`src/rtl/cr16_run_control.sv`:
```
// cr16_run_control: warm-up, run/step/breakpoint control, cycle counter and display mux for the CR16 core
module cr16_run_control #(
  parameter int P_COLD_CLK_CYCLES = 2,
  parameter int P_MAX_PC = 32,
  parameter int P_PC_WIDTH = 16,
  parameter int P_DATA_WIDTH = 16,
  parameter int P_NUM_DIGITS = 6,
  parameter int P_CNT_WIDTH = 24
) (
  input  logic I_CLK,
  input  logic I_RESET,
  input  logic [1:0] I_MODE,
  input  logic I_STEP,
  input  logic I_RESUME,
  input  logic [P_PC_WIDTH-1:0] I_BREAK_PC,
  input  logic [P_PC_WIDTH-1:0] I_PC,
  input  logic [P_DATA_WIDTH-1:0] I_RESULT_BUS,
  input  logic [P_DATA_WIDTH-1:0] I_MEM_DATA_B,
  output logic O_CR16_ENABLE,
  output logic [4*P_NUM_DIGITS-1:0] O_DISPLAY_BITS,
  output logic [2:0] O_STATE,
  output logic O_HALTED,
  output logic [P_CNT_WIDTH-1:0] O_CYCLE_COUNT
);
  typedef enum logic [2:0] {
    WARMUP = 3'd0,
    RUN = 3'd1,
    STEP_WAIT = 3'd2,
    STEP_PULSE = 3'd3,
    HALT_BRK = 3'd4,
    HALT_MAX = 3'd5
  } state_t;
  localparam int unsigned COLD = (P_COLD_CLK_CYCLES < 1) ? 1 : P_COLD_CLK_CYCLES;
  localparam int DW = 4 * P_NUM_DIGITS;
  state_t state_q, state_n;
  logic [31:0] wcnt_q;
  logic step_q, resume_q, mask_q;
  logic step_rise, resume_rise, max_hit, brk_hit, halt_n;
  assign step_rise = I_STEP & ~step_q;
  assign resume_rise = I_RESUME & ~resume_q;
  assign max_hit = 32'(I_PC) > 32'(P_MAX_PC);
  assign brk_hit = (I_MODE == 2'b10) && (I_PC == I_BREAK_PC) && !mask_q;
  assign halt_n = (state_n == HALT_BRK) || (state_n == HALT_MAX);
  assign O_STATE = state_q;
  // next state and core enable; enable is gated combinationally so a halting PC never executes
  always_comb begin
    state_n = state_q;
    O_CR16_ENABLE = 1'b0;
    case (state_q)
      WARMUP: state_n = (wcnt_q == 32'(COLD - 1)) ? ((I_MODE == 2'b01) ? STEP_WAIT : RUN) : WARMUP;
      RUN: begin
        O_CR16_ENABLE = !max_hit && !brk_hit;
        state_n = max_hit ? HALT_MAX : brk_hit ? HALT_BRK : (I_MODE == 2'b01) ? STEP_WAIT : RUN;
      end
      STEP_WAIT: state_n = max_hit ? HALT_MAX : step_rise ? STEP_PULSE : (I_MODE != 2'b01) ? RUN : STEP_WAIT;
      STEP_PULSE: begin
        O_CR16_ENABLE = !max_hit;
        state_n = STEP_WAIT;
      end
      HALT_BRK: state_n = resume_rise ? RUN : HALT_BRK;
      HALT_MAX: state_n = HALT_MAX;
      default: state_n = WARMUP;
    endcase
  end
  // state, warm-up count, edge detectors and the breakpoint mask that suppresses re-halting on resume
  always_ff @(posedge I_CLK) begin
    if (I_RESET) begin
      state_q <= WARMUP;
      wcnt_q <= '0;
      step_q <= 1'b0;
      resume_q <= 1'b0;
      mask_q <= 1'b0;
    end else begin
      state_q <= state_n;
      if (state_q == WARMUP) wcnt_q <= wcnt_q + 32'd1;
      step_q <= I_STEP;
      resume_q <= I_RESUME;
      if (state_q == HALT_BRK && resume_rise) mask_q <= 1'b1;
      else if (I_PC != I_BREAK_PC || I_MODE != 2'b10) mask_q <= 1'b0;
    end
  end
  // registered outputs: display source follows the current state, halted tracks the next state
  always_ff @(posedge I_CLK) begin
    if (I_RESET) begin
      O_DISPLAY_BITS <= '0;
      O_HALTED <= 1'b0;
      O_CYCLE_COUNT <= '0;
    end else begin
      O_DISPLAY_BITS <= (state_q == HALT_BRK || state_q == HALT_MAX) ? DW'(I_MEM_DATA_B) : DW'({I_PC, I_RESULT_BUS});
      O_HALTED <= halt_n;
      if (O_CR16_ENABLE && !(&O_CYCLE_COUNT)) O_CYCLE_COUNT <= O_CYCLE_COUNT + P_CNT_WIDTH'(1);
    end
  end
endmodule

```
`config.mk`:
```
export PLATFORM = asap7
export DESIGN_NAME = cr16_run_control
export DESIGN_NICKNAME = d
export VERILOG_FILES = /design/src/rtl/cr16_run_control.sv
export SDC_FILE = /design/constraint.sdc
export NUM_CORES = 1
export LEC_CHECK = 0
export ABC_AREA = 1
export BUFFER_PORTS_ARGS = -buffer_cell BUFx2_ASAP7_75t_R
export CAP_MARGIN = 10
export CORE_MARGIN = 2
export CORE_UTILIZATION = 24
export CORNER = TC
export DETAILED_ROUTE_END_ITERATION = 16
export SETUP_SLACK_MARGIN = 30.0
export SLEW_MARGIN = 20
export SYNTH_ARGS = -nofsm -noshare
export SYNTH_HDL_FRONTEND = slang
export SYNTH_SLANG_ARGS = --single-unit
```
`constraint.sdc`:
```
# times in ps, capacitances in fF
create_clock -name I_CLK -period 470 [get_ports I_CLK]
set_input_delay 94 -clock I_CLK [delete_from_list [all_inputs] [get_ports I_CLK]]
set_output_delay 94 -clock I_CLK [all_outputs]
set_load 2 [all_outputs]
```
`asap7_excerpts/config.mk`:
```
# Some lines of asap7/config.mk
# A value set with ?= is a default, which the design's own settings replace.
export DONT_USE_CELLS          = *x1p*_ASAP7* *xp*_ASAP7*
export DONT_USE_CELLS          += SDF* ICG*
export IO_PLACER_H             ?= M4
export IO_PLACER_V             ?= M5
export PLACE_DENSITY ?= 0.60
export MIN_ROUTING_LAYER       ?= M2
export MIN_CLK_ROUTING_LAYER   ?= M4
export MAX_ROUTING_LAYER       ?= M7
```
`asap7_excerpts/tech.lef`:
```
# Some lines of asap7/lef/asap7_tech_1x_201209.lef
LAYER M1
  TYPE ROUTING ;
  DIRECTION VERTICAL ;
  PITCH 0.036 ;
  WIDTH 0.018 ;
END M1
LAYER M2
  TYPE ROUTING ;
  DIRECTION HORIZONTAL ;
  WIDTH 0.018 ;
  PITCH 0.045 0.036 ;
END M2
LAYER M3
  TYPE ROUTING ;
  DIRECTION VERTICAL ;
  PITCH 0.036 ;
  WIDTH 0.018 ;
END M3
LAYER M4
  TYPE ROUTING ;
  DIRECTION HORIZONTAL ;
  PITCH 0.048 ;
  WIDTH 0.024 ;
END M4
LAYER M5
  TYPE ROUTING ;
  DIRECTION VERTICAL ;
  PITCH 0.048 ;
  WIDTH 0.024 ;
END M5
LAYER M6
  TYPE ROUTING ;
  DIRECTION HORIZONTAL ;
  PITCH 0.064 ;
  WIDTH 0.032 ;
END M6
LAYER M7
  TYPE ROUTING ;
  DIRECTION VERTICAL ;
  PITCH 0.064 ;
  WIDTH 0.032 ;
  TYPE ROUTING ;
  DIRECTION VERTICAL ;
END M7
# Some lines of asap7/lef/asap7sc7p5t_28_R_1x_220121a.lef
SITE asap7sc7p5t
  CLASS CORE ;
  SIZE 0.054 BY 0.270 ;
END asap7sc7p5t
```
`asap7_excerpts/setRC.tcl`:
```
# Some lines of asap7/setRC.tcl
# kohm/um and fF/um, for estimates until the routed wires are extracted.
set_layer_rc -layer M2 -resistance 4.62311E-02 -capacitance 1.84542E-01
set_layer_rc -layer M3 -resistance 3.63251E-02 -capacitance 1.53955E-01
set_layer_rc -layer M4 -resistance 2.03083E-02 -capacitance 1.89434E-01
set_layer_rc -layer M5 -resistance 1.93005E-02 -capacitance 1.71593E-01
set_layer_rc -layer M6 -resistance 1.18619E-02 -capacitance 1.76146E-01
set_layer_rc -layer M7 -resistance 1.25311E-02 -capacitance 1.47030E-01
set_wire_rc -signal -resistance 3.23151E-02 -capacitance 1.73323E-01
set_wire_rc -clock -resistance 5.13971E-02 -capacitance 1.44549E-01
```
`asap7_excerpts/cells.lib`:
```
/* Excerpt of the cell library that the flow read, with its values unchanged. It holds, for a
   selection of cell families, the type with the most instances after synthesis of the first run.
   Some cells of the worst setup path after synthesis of the first run are included. Some of that
   path's arcs have their delay table, in full. All files have the units and conditions of the
   first. Everything else is left out. */
/* asap7/lib/NLDM/asap7sc7p5t_INVBUF_RVT_TT_nldm_220122.lib.gz */
library (asap7sc7p5t_INVBUF_RVT_TT_nldm_211120) {
  delay_model : table_lookup;
  capacitive_load_unit (1,ff);
  leakage_power_unit : "1pW";
  time_unit : "1ps";
  voltage_unit : "1V";
  nom_temperature : 25;
  nom_voltage : 0.7;
  operating_conditions (PVT_0P7V_25C) {
    process : 1;
    temperature : 25;
    voltage : 0.7;
  }
  lu_table_template (delay_template_7x7_x1) {
    variable_1 : input_net_transition;
    variable_2 : total_output_net_capacitance;
  }
  cell (INVx1_ASAP7_75t_R) {
    area : 0.04374;
    leakage_power () {
      value : 51.1588;
    }
    pin (Y) {
      direction : output;
      function : "!A";
      max_capacitance : 46.08;
      timing () {
        related_pin : "A";
        timing_sense : negative_unate;
        timing_type : combinational;
        cell_fall (delay_template_7x7_x1) {
          index_1 ("5, 10, 20, 40, 80, 160, 320");
          index_2 ("0.72, 1.44, 2.88, 5.76, 11.52, 23.04, 46.08");
          values ( \
            "6.00518, 8.39622, 13.0781, 22.4237, 41.1426, 78.379, 153.031", \
            "7.71302, 10.1596, 14.8368, 24.1492, 42.761, 80.0613, 154.617", \
            "10.1061, 13.3743, 18.4017, 27.697, 46.399, 83.5346, 158.105", \
            "13.269, 17.8226, 24.5832, 35.049, 53.655, 90.7296, 165.181", \
            "17.3575, 23.7179, 33.1966, 47.1425, 68.0362, 105.158, 179.514", \
            "22.5185, 31.2389, 44.3655, 63.7283, 92.1292, 134.491, 208.906", \
            "28.6074, 40.4989, 58.5851, 85.3283, 124.678, 182.428, 267.697" \
          );
        }
      }
    }
    pin (A) {
      direction : input;
      capacitance : 0.619928;
    }
  }
}
/* asap7/lib/NLDM/asap7sc7p5t_OA_RVT_TT_nldm_211120.lib.gz */
library (asap7sc7p5t_OA_RVT_TT_nldm_211120) {
  cell (OA21x2_ASAP7_75t_R) {
    area : 0.10206;
    leakage_power () {
      value : 177.822;
    }
    pin (Y) {
      direction : output;
      function : "(A1 * B) + (A2 * B)";
      max_capacitance : 92.16;
    }
    pin (A1) {
      direction : input;
      capacitance : 0.554684;
    }
    pin (A2) {
      direction : input;
      capacitance : 0.584891;
    }
    pin (B) {
      direction : input;
      capacitance : 0.572654;
    }
  }
}
/* asap7/lib/NLDM/asap7sc7p5t_SEQ_RVT_TT_nldm_220123.lib */
library (asap7sc7p5t_SEQ_RVT_TT_nldm_220123) {
  cell (DFFHQNx1_ASAP7_75t_R) {
    area : 0.2916;
    leakage_power () {
      value : 229.737;
    }
    pin (QN) {
      direction : output;
      function : "IQN";
      max_capacitance : 46.08;
    }
    pin (CLK) {
      direction : input;
      capacitance : 0.474736;
    }
    pin (D) {
      direction : input;
      capacitance : 0.558822;
    }
    ff (IQN,IQNN) {
      clocked_on : "CLK";
      next_state : "!D";
    }
  }
}
/* asap7/lib/NLDM/asap7sc7p5t_SIMPLE_RVT_TT_nldm_211120.lib.gz */
library (asap7sc7p5t_SIMPLE_RVT_TT_nldm_211120) {
  lu_table_template (delay_template_7x7_x1) {
    variable_1 : input_net_transition;
    variable_2 : total_output_net_capacitance;
  }
  cell (NAND3x1_ASAP7_75t_R) {
    area : 0.16038;
    pin (Y) {
      direction : output;
      function : "(!A) + (!B) + (!C)";
      max_capacitance : 46.08;
      timing () {
        related_pin : "A";
        timing_sense : negative_unate;
        timing_type : combinational;
        cell_fall (delay_template_7x7_x1) {
          index_1 ("5, 10, 20, 40, 80, 160, 320");
          index_2 ("0.72, 1.44, 2.88, 5.76, 11.52, 23.04, 46.08");
          values ( \
            "7.00636, 9.10444, 13.1814, 21.2321, 37.3035, 69.4216, 133.634", \
            "8.51117, 10.5822, 14.6369, 22.7354, 38.8542, 70.974, 135.207", \
            "10.548, 13.2876, 17.7969, 25.8329, 41.9126, 73.9065, 138.127", \
            "13.0771, 16.8545, 22.8364, 32.2364, 48.2353, 80.3468, 144.316", \
            "15.7842, 20.8201, 29.0211, 41.6064, 60.9784, 93.1158, 156.771", \
            "18.0576, 25.0637, 36.195, 53.3133, 79.241, 117.729, 181.637", \
            "19.0048, 28.351, 43.2832, 66.4655, 101.282, 153.941, 232.671" \
          );
        }
      }
    }
    pin (A) {
      direction : input;
      capacitance : 1.29358;
    }
    pin (B) {
      direction : input;
      capacitance : 1.26033;
    }
    pin (C) {
      direction : input;
      capacitance : 1.208;
    }
  }
  cell (NOR2x1_ASAP7_75t_R) {
    area : 0.08748;
    leakage_power () {
      value : 82.0628;
    }
    pin (Y) {
      direction : output;
      function : "(!A * !B)";
      max_capacitance : 46.08;
      timing () {
        related_pin : "A";
        timing_sense : negative_unate;
        timing_type : combinational;
        cell_fall (delay_template_7x7_x1) {
          index_1 ("5, 10, 20, 40, 80, 160, 320");
          index_2 ("0.72, 1.44, 2.88, 5.76, 11.52, 23.04, 46.08");
          values ( \
            "8.83461, 11.2902, 16.0554, 25.5098, 44.2262, 81.657, 156.35", \
            "10.4794, 12.9493, 17.715, 27.2421, 45.9406, 83.2895, 157.99", \
            "13.661, 16.4268, 21.2972, 30.6636, 49.3392, 86.7716, 161.498", \
            "18.1092, 21.9899, 28.065, 37.7846, 56.781, 93.8669, 168.34", \
            "24.4864, 29.4085, 37.7984, 50.833, 71.2877, 108.57, 182.611", \
            "33.0952, 39.8485, 51.2644, 69.1063, 96.1583, 137.733, 211.773", \
            "45.3213, 54.3711, 69.6452, 93.8672, 130.264, 186.34, 269.013" \
          );
        }
      }
    }
    pin (A) {
      direction : input;
      capacitance : 1.00136;
    }
    pin (B) {
      direction : input;
      capacitance : 1.01718;
    }
  }
}
```
== Cells and area after synthesis of the first run, for the excerpt's cell types ==
{| class="wikitable"
|+ Cells by type
! library cell !! count !! area of all instances (sq um)
|-
| INVx1 || 127 || 5.555
|-
| DFFHQNx1 || 86 || 25.078
|-
| OA21x2 || 54 || 5.511
|-
| NOR2x1 || 54 || 4.724
|-
| NAND3x1 || 36 || 5.774
|-
| types not in the excerpt (29) || 317 || 34.234
|-
| total || 674 || 80.875
|}

== Cell delays on the worst setup path before layout of the first run ==
Ideal clock, no wire load.

* Path type: input -> register
* Input arrival: 94.0 ps

{| class="wikitable"
|+ Arc by arc
! library cell !! pins !! edges !! input slew (ps) !! load capacitance (fF) !! cell delay (ps)
|-
| INVx1 || A->Y || rise->fall || 0.0 || 2.01 || 8.5
|-
| NAND2x1 || B->Y || fall->rise || 14.6 || 1.93 || 16.8
|-
| NOR2x1 || A->Y || rise->fall || 23.5 || 2.16 || 19.9
|-
| NAND2x1 || A->Y || fall->rise || 22.5 || 1.02 || 17.8
|-
| NOR2x1 || B->Y || rise->fall || 18.7 || 1.29 || 13.8
|-
| NAND3x1 || A->Y || fall->rise || 15.2 || 1.32 || 15.8
|-
| NOR3x1 || A->Y || rise->fall || 24.9 || 1.95 || 19.2
|-
| AOI21x1 || A2->Y || fall->rise || 26.8 || 6.10 || 37.1
|-
| BUFx3 || A->Y || rise->rise || 59.7 || 12.92 || 45.7
|-
| NAND3x1 || A->Y || rise->fall || 42.5 || 0.96 || 14.5
|-
| AOI21x1 || A2->Y || fall->rise || 18.5 || 0.56 || 13.0
|}

* Arrival time: 316.2 ps
* Data required time: 448.5 ps
* Slack: 132.3 ps

==> flow_summary.ini, run 1 <==
[setup_path]
crit_chain = BUFx2 > INVx1 > NOR2x1 > AOI21x1 > OA21x2 > AND5x1 > AND3x1 > AOI21x1 > BUFx2
max_stage_delay_ps = 36
critPathRequiredTime_ps = 376
crit_fanout = 4
crit_slowest_cell = AND5x1
cp.buffers_inverters = 3
crit_path_end_kind = output port
critical_path.top_delay_family = simple AND/OR/NAND/NOR gates
start_kind = input pin
crit_type = in -> out
arrival_ps = 287

[synthesis]
syn-cell-area_um2 = 80.9
synth-seq-area-share_pct = 31.0
avgSynthCellArea_um2 = 0.120
synth_nets = 744
ys.flop_type = DFFHQNx1
syn_inst = 674
synthDistinctLibCells = 34
ys_seq_elements = 86
ys_warn_count = 1
synthArstFlopShare_pct = 0

[clock_network]
cts_inserted_buffers = 9
clk_latency_ps = 65
cts-root-buf = BUFx4
htree_levels = 3
tritoncts = done
ctsLongestPathBuffers = 2
cts.hold.buffers_added = 0
clk_pin_slew_ps = 24
ctsResizeCount = 0
postCtsSetupBuffers = 0
cts.sinks = 86

[placed_design]
gp_congestion = 0.562
port_buffers = 122
hpwl_um = 1410

[finish]
filler_cell_count = 1468
diodes = 0
drive_gt1_share_pct = 33.2
layout_commonest_cell = INVx1
multi_input_area_um2 = 47.9
regArea_um2 = 25.1
syn2layout_area_growth_pct = 15.6
final_net_count = 859
final_cell_mix = INVx1 (126), BUFx2 (123), DFFHQNx1 (86), NOR2x1 (54), OA21x2 (54)

[timing]
hold_viol = 0
rsz0062_at_grt = no
fmax_ghz = 2.63
setup_viol = 0
tns_ps = 0
max_slew_margin_pct = 31.3
fin_skew_ps = 3.95
finalCritPeriodShare_pct = 81.0
hold_ws_ps = 44.9
maxSlewViolCount = 0
tightest_slew_ps = 220
period_needed_ps = 381

[grt]
grt_pass1_wl_um = 2790
grt_usage_pct = 4.33
grt_start_max_net_pins = 52
grt-ovfl-total = 0
grt.busiest_layer = M2
use_m3_pct = 7.46
m4_usage_pct = 2.71
grt_pass1_vias = 5410
grt_use_m2_pct = 9.49

[floorplan]
coreArea_um2 = 330
rows = 67
die-area_um2 = 500
die_w_um = 22.4
io_pins = 123
die-height_um = 22.4
initial_core_util_pct = 24.5

[outcome]
status = finished clean

[routing]
m4_length_um = 201
detail_route.wl_per_cell_um = 1.91
wl_m3_um = 731
postRouteAntennaNets = 0
drcViolationCount = 0
drtIter0Drc = 66
m2_length_um = 745
vias = 5689
avgViaCountPerCell = 6.14
firstDrtPassIters = 4
drt-total-wl_um = 1770

[power]
vdd_drop_max_mv = 1.47
cellLeakagePower_nw = 79.5
power_density_nw_per_um2 = 5640

[job]
max-cap-violations = 0

[worst_hold_path]
hp-class = in -> reg
## cells by family after synthesis
family          share of synthesized area (%)
compound gates                           21.3
xor+xnor                                 5.95
buf+inv                                  9.79
flops                                    31.0
simple gates                             31.9
## stage by stage
stage                     cell area, µm²  std cells  worst slack (ps)  util (%)  total power, mW
after CTS                           93.5        926              88.2      28.3            0.533
after global placement              92.0        912              91.2      27.9            0.411
after global routing                93.5        926              79.7      28.3            0.546
after detailed placement            92.0        912              88.7      27.9            0.410
final                               93.5        926              89.3      28.3            0.527
after floorplan                     80.9        674               132         -            0.373
## power by group
part	switching [mW]	internal, mW	total (mW)
sequential	0.0102	0.240	0.251
clock	0.0701	0.0571	0.127
combinational	0.0834	0.0659	0.149
## cell usage after synthesis, drive strengths merged, types with 4 or more instances
master  number  area share [%]
INV        130             7.1
DFFHQN      86              31
NOR2        57             6.4
OA21        54             6.8
NAND2       52             5.8
AND3        42             4.6
AOI21       41             5.9
OAI21       39             5.6
NAND3       37             7.5
BUF         23             2.7
XOR2        22             4.4
AND2        18             1.9
AND4        14             1.8
AO21        12             1.3
OR3         12             1.3
XNOR2        8             1.6
NOR3         6             1.4
OR2          4            0.43
OR4          4            0.50
## area by class of cell
type	count	share of cell area (%)
clock buffer	14	1.65
tap	134	4.18
sequential	86	26.8
inverter	130	6.17
multi-input combinational	435	51.2
timing repair buffer	127	9.98
## state kept, by name, indices dropped and copies added, names as in the netlist
| register | count |
|---|---|
| O_STATE | 3 |
| mask_q | 1 |
| O_DISPLAY_BITS | 24 |
| resume_q | 1 |
| O_CYCLE_COUNT | 24 |
| step_q | 1 |
| wcnt_q | 32 |
## worst reg2reg max path: stages, from the launching register on
cell      delay [ps]
DFFHQNx1          75
NOR2x2            28
NAND2x2           26
NOR2x2            22
NAND3x2           30
NOR3x2            33
NAND2x2           21
NOR2x2            16
BUFx3             52
OAI21x1           36
AOI21x1           14
## metal layers
metal / share of wire, % / vias to the layer above
M2: 42 / 2940
M4: 11 / 73
M7: 0 / -
M1: - / 2407
M5: 5.2 / 0
M3: 41 / 269
M6: 0 / 0
## worst paths after layout
| kind | startpoint | to | slack (ps) | depth (start not counted) |
|---|---|---|---|---|
| setup / recovery | I_PC[0] | O_CR16_ENABLE | 89 | 9 |
| hold / removal | I_PC[3] | O_DISPLAY_BITS[19] | 45 | 2 |
| setup reg to reg | O_CYCLE_COUNT[0] | O_CYCLE_COUNT[4] | 110 | 10 |
| hold reg to reg | wcnt_q[12] | wcnt_q[12] | 57 | 1 |
No activity file was read; power rests on OpenSTA's default activity.
==> run 2: changes to the inputs <==
==> constraint.sdc (replaced) <==
# times in ps, capacitances in fF
create_clock -name I_CLK -period 342 [get_ports I_CLK]
set_input_delay 68.4 -clock I_CLK [delete_from_list [all_inputs] [get_ports I_CLK]]
set_output_delay 68.4 -clock I_CLK [all_outputs]
set_load 2 [all_outputs]
==> run 2 against run 1 <==
Against the previous run: cell count is 4.0% higher; routed wire length is 4.1% higher; sequential power is 35% higher; hold slack got worse by 25 ps; clock power increased by 82%.
==> flow_summary.ini, run 2 (same netlist as run 1, synthesis figures left out) <==
[power]
p_int_uw = 562
vdd_drop_max_mv = 2.48
p_sw_share_pct = 30.1
cellLeakagePower_nw = 89.0
power_frac_seq_pct = 42.2
p_sw_uw = 242
p_comb_share_pct = 29.0
p_clk_share_pct = 28.8
power_density_nw_per_um2 = 8190

[setup_path]
crit_path_end_kind = output port
critical_path.top_delay_family = simple AND/OR/NAND/NOR gates
start_kind = input pin
arrival_ps = 246
max_stage_delay_ps = 37
cp_common_cell = AND3x1
critPathRequiredTime_ps = 274
crit_chain = BUFx2 > XNOR2x2 > AND5x1 > AND3x1 > AND3x1 > AOI21x1 > BUFx3
cp.buffers_inverters = 2
crit_type = in -> out
crit_slowest_cell = AND5x1
crit_fanout = 6

[grt]
grt_usage_pct = 4.41
grt-ovfl-total = 0
grt_pass1_wl_um = 2870
grt_start_max_net_pins = 36
grt_pass1_vias = 5530

[timing]
maxSlewViolCount = 0
max_slew_margin_pct = 51.6
period_needed_ps = 315
fin_skew_ps = 6.03
fmax_ghz = 3.18
finalCritPeriodShare_pct = 92.0
tns_ps = 0
tightest_slew_ps = 155
fin_ws_ps = 27.4
rsz0062_at_grt = yes
hold_viol = 0
setup_viol = 0

[finish]
diodes = 0
filler_cell_count = 1499
instances_no_fill = 963
final_net_count = 895
drive_gt1_share_pct = 37.0
final_cell_mix = BUFx2 (121), INVx1 (120), DFFHQNx1 (86), OA21x2 (54), NOR2x1 (53)
largest_register_ff_count = 32
reg.largest.list = wcnt_q: 32 flops, O_CYCLE_COUNT: 24 flops, O_DISPLAY_BITS: 24 flops
regMostFlops = wcnt_q
layout_commonest_cell = BUFx2
syn2layout_area_growth_pct = 21.4

[clock_network]
cts.sinks = 86
ctsLongestPathBuffers = 2
clk_latency_ps = 67
cts_inserted_buffers = 9
htree_levels = 3
tritoncts = done
clk_pin_slew_ps = 27
cts-root-buf = BUFx4

[routing]
postRouteAntennaNets = 0
drtIter0Drc = 122
drcViolationCount = 0
firstDrtPassIters = 3
avgViaCountPerCell = 6.24
drt-total-wl_um = 1840
detail_route.wl_per_cell_um = 1.91
vias = 6009

[floorplan]
rows = 67
die-height_um = 22.4
coreArea_um2 = 330
initial_core_util_pct = 24.5
die_w_um = 22.4
die-area_um2 = 500
io_pins = 123

[placed_design]
port_buffers = 122
dp_slack_ps = 14.5
gp_congestion = 0.549
hpwl_um = 1470
dp_cells = 925

[job]
max-cap-violations = 0

[worst_hold_path]
hp-class = in -> reg

[outcome]
status = finished clean
==> run 2: cell types whose count changed in the layout (fill, tap and decap cells not counted), sizes merged <==
cell,delta
BUF,+34
INV,+2
CKINVDC,+1
==> run 2: cell type report <==
class,count,area [µm²],area share [%]
clock buffers,13,2.07,2.11
clock inverters,2,0.394,0.401
inverters,130,5.95,6.06
multi-input cells,435,47.9,48.8
flip-flops and latches,86,25.1,25.5
well taps,134,3.91,3.98
repair buffers,162,12.7,13.0
repair inverters,1,0.0875,0.0891
==> run 2: worst paths after layout <==
| check | slack [ps] | start | end | cells past startpoint |
|---|---|---|---|---|
| setup reg to reg | 42 | wcnt_q[3] | wcnt_q[26] | 9 |
| hold / removal | 20 | I_PC[3] | O_DISPLAY_BITS[19] | 2 |
| hold reg to reg | 57 | wcnt_q[12] | wcnt_q[12] | 1 |
| setup / recovery | 27 | I_PC[6] | O_CR16_ENABLE | 7 |
==> run 2: per-layer routing <==
metal / routed length, µm / track usage [%] / share of wire [%] / vias to the layer above
M7: 0 / 0 / 0 / -
M6: 0 / 0 / 0 / 0
M5: 74 / 1.47 / 4.0 / 2
M4: 201 / 2.44 / 11 / 67
M3: 784 / 7.83 / 43 / 313
M2: 783 / 9.90 / 42 / 3147
M1: - / - / - / 2480
==> run 2: timing repair <==
item,CTS,global route
setup endpoints to repair,24,28
setup buffers,9,12
hold endpoints to repair,0,0
hold buffers,0,0
pin swaps,4,3
gates resized for setup,14,6
cloned,0,2
==> run 2: stage by stage <==
step                      cell area, µm²  utilization, %  total power [mW]  hold WS (ps)
after floorplan                     80.9               -             0.513          55.2
after global placement              93.2            28.2             0.574          57.8
after detailed placement            93.2            28.2             0.574          58.2
after CTS                           96.7            29.3             0.804          15.8
after global routing                98.2            29.7             0.830          14.8
final                               98.2            29.7             0.804          19.8
==> run 2: power groups by stage <==
stage / logic [mW] / clock network (mW) / registers [mW]
floorplan: 0.157 / 0 / 0.355
global placement: 0.220 / 0 / 0.353
detailed placement: 0.220 / 0 / 0.354
CTS: 0.228 / 0.235 / 0.341
global route: 0.246 / 0.244 / 0.341
finish: 0.233 / 0.231 / 0.340
==> run 3: changes to the inputs <==
--- a/config.mk
+++ b/config.mk
@@ -5,7 +5,6 @@
 export SDC_FILE = /design/constraint.sdc
 export NUM_CORES = 1
 export LEC_CHECK = 0
-export ABC_AREA = 1
 export BUFFER_PORTS_ARGS = -buffer_cell BUFx2_ASAP7_75t_R
 export CAP_MARGIN = 10
 export CORE_MARGIN = 2
==> run 3 against run 2 <==
Against the previous run: cell count decreased by 18%; sequential share of layout area rose by 4.9 points; global-route usage up 0.15 points; clock skew down 1.7 ps; utilization rose by 2.2 points; critical path depth is the same; critical path type unchanged; critical endpoint unchanged; largest cell class unchanged; largest power group unchanged.
==> flow_summary.ini, run 3 <==
[finish]
drive_gt1_share_pct = 48.0
final_cell_mix = BUFx2 (124), DFFHQNx1 (86), BUFx3 (69), INVx1 (55), AND3x1 (49)
final_net_count = 741
instances_no_fill = 793
syn2layout_area_growth_pct = 29.8
regMostFlops = wcnt_q
reg.largest.list = wcnt_q: 32 flops, O_CYCLE_COUNT: 24 flops, O_DISPLAY_BITS: 24 flops
largest_register_ff_count = 32
layout_commonest_cell = BUFx2
diodes = 0

[clock_network]
ctsLongestPathBuffers = 2
clk_latency_ps = 65
cts.sinks = 86
clk_pin_slew_ps = 25
cts-root-buf = BUFx4
tritoncts = done
htree_levels = 3
cts_inserted_buffers = 9

[grt]
grt_pass1_vias = 4584
grt_usage_pct = 4.56
grt-ovfl-total = 0
grt_start_max_net_pins = 44
grt_pass1_wl_um = 2420

[setup_path]
critPathRequiredTime_ps = 274
crit_path_end_kind = output port
crit_type = in -> out
arrival_ps = 260
crit_fanout = 2
start_kind = input pin

[placed_design]
gp_congestion = 0.532
dp_slack_ps = -12.3
hpwl_um = 1200
port_buffers = 122
dp_cells = 755

[routing]
drtIter0Drc = 135
detail_route.wl_per_cell_um = 2.00
vias = 5052
postRouteAntennaNets = 0
avgViaCountPerCell = 6.37
drcViolationCount = 0
firstDrtPassIters = 3
drt-total-wl_um = 1590

[floorplan]
die_w_um = 20.3
io_pins = 123
rows = 59
initial_core_util_pct = 24.6
coreArea_um2 = 258
die-height_um = 20.3
die-area_um2 = 410

[timing]
period_needed_ps = 329
hold_viol = 0
setup_viol = 0
fin_ws_ps = 13.3
finalCritPeriodShare_pct = 96.1
max_slew_margin_pct = 70.0
fin_skew_ps = 4.34
fmax_ghz = 3.04
tightest_slew_ps = 95.9
maxSlewViolCount = 0
rsz0062_at_grt = yes
tns_ps = 0

[synthesis]
synth_nets = 560
avgSynthCellArea_um2 = 0.129
synthDistinctLibCells = 30
yosysTopAreaCellShare_pct = 39.6
synth_area_leaders = DFFHQNx1 (40%), AND3x1 (6.8%), XOR2x2 (5.6%)
synth_common_cells = DFFHQNx1 (86), INVx1 (57), AND3x1 (49)
ys.flop_type = DFFHQNx1
yosysMostFrequentCell = DFFHQNx1
syn-cell-area_um2 = 63.4
synth-seq-area-share_pct = 39.6
yosys.area.top_type = DFFHQNx1
syn_inst = 490
ys_seq_elements = 86
synthArstFlopShare_pct = 0
ys_warn_count = 1

[power]
p_sw_uw = 208
cellLeakagePower_nw = 83.4
power_frac_seq_pct = 46.8
p_sw_share_pct = 28.6
p_int_uw = 517
power_density_nw_per_um2 = 8810
vdd_drop_max_mv = 4.35
p_clk_share_pct = 24.0
p_comb_share_pct = 29.2

[worst_hold_path]
hp-class = in -> reg

[job]
max-cap-violations = 0

[outcome]
status = finished clean
-- run 3: changes by cell type after synthesis, moves of 18 or more --
cell	change
INVx1	-70
NOR2x1	-46
OA21x2	-44
AOI21x1	-37
NAND2x1	-35
NAND3x1	-35
OR4x1	+22
OR3x1	+19
AND2x2	+18
-- run 3: area by class of cell --
cell class | count | area (µm²)
well taps | 118 | 3.44
fillers | 1182 | 176
repair buffers | 196 | 15.7
multi-input cells | 321 | 33.9
flip-flops and latches | 86 | 25.1
clock inverters | 2 | 0.190
inverters | 57 | 2.52
clock buffers | 13 | 1.39
-- run 3: layer usage --
layer  track usage [%]  wire length [µm]  share of wire, %
M2                10.5               650                41
M3                7.97               674                42
M4                2.33               160                10
M5                1.65               102               6.4
M6                   0                 0                 0
M7                   0                 0                 0
-- run 3: kinds of logic (layout without fill, tap and decap cells) --
family / after synthesis / in the layout / share of synthesized area [%]
compound gates: 80 / 80 / 13.9
buf+inv: 83 / 268 / 7.04
xor+xnor: 32 / 32 / 8.10
simple gates: 209 / 209 / 31.4
flops: 86 / 86 / 39.6
-- run 3: path summary, 6_finish.rpt --
check	start	slack, ps	endpoint	cells past startpoint
setup / recovery	I_PC[12]	13	O_CR16_ENABLE	7
hold / removal	I_PC[3]	20	O_DISPLAY_BITS[19]	2
setup reg to reg	wcnt_q[7]	21	wcnt_q[31]	6
hold reg to reg	O_CYCLE_COUNT[23]	61	O_CYCLE_COUNT[23]	1
-- run 3: worst max-delay path, stage by stage --
cell and delay (ps):
BUFx2 17, OR4x1 38, OR3x1 30, OR5x1 50
BUFx6f 22, AOI21x1 12, BUFx3 20
-- run 3: repair_timing --
action / 4_1_cts / 5_1_grt
resized for setup: 7 / 1
setup endpoints to repair: 32 / 21
hold buffers: 0 / 0
pin swaps: 13 / 15
setup buffers: 10 / 12
cloned: 1 / 0
-- run 3: power by group through the flow --
stage / clock, mW / sequential [mW] / combinational (mW)
after floorplan: 0 / 0.355 / 0.142
after global placement: 0 / 0.353 / 0.206
after detailed placement: 0 / 0.353 / 0.205
after CTS: 0.178 / 0.340 / 0.210
after global routing: 0.187 / 0.340 / 0.224
final: 0.174 / 0.339 / 0.212
-- run 3: metrics by stage --
stage          cell area (µm²)  hold slack (ps)  util (%)  power (mW)
6_report                  82.3             19.9      31.9       0.725
5_1_grt                   82.3             13.6      31.9       0.751
4_1_cts                   81.2             17.2      31.5       0.728
3_5_place_dp              78.5             60.3      30.4       0.558
3_3_place_gp              78.5             60.4      30.4       0.559
2_1_floorplan             63.8             54.7         -       0.497
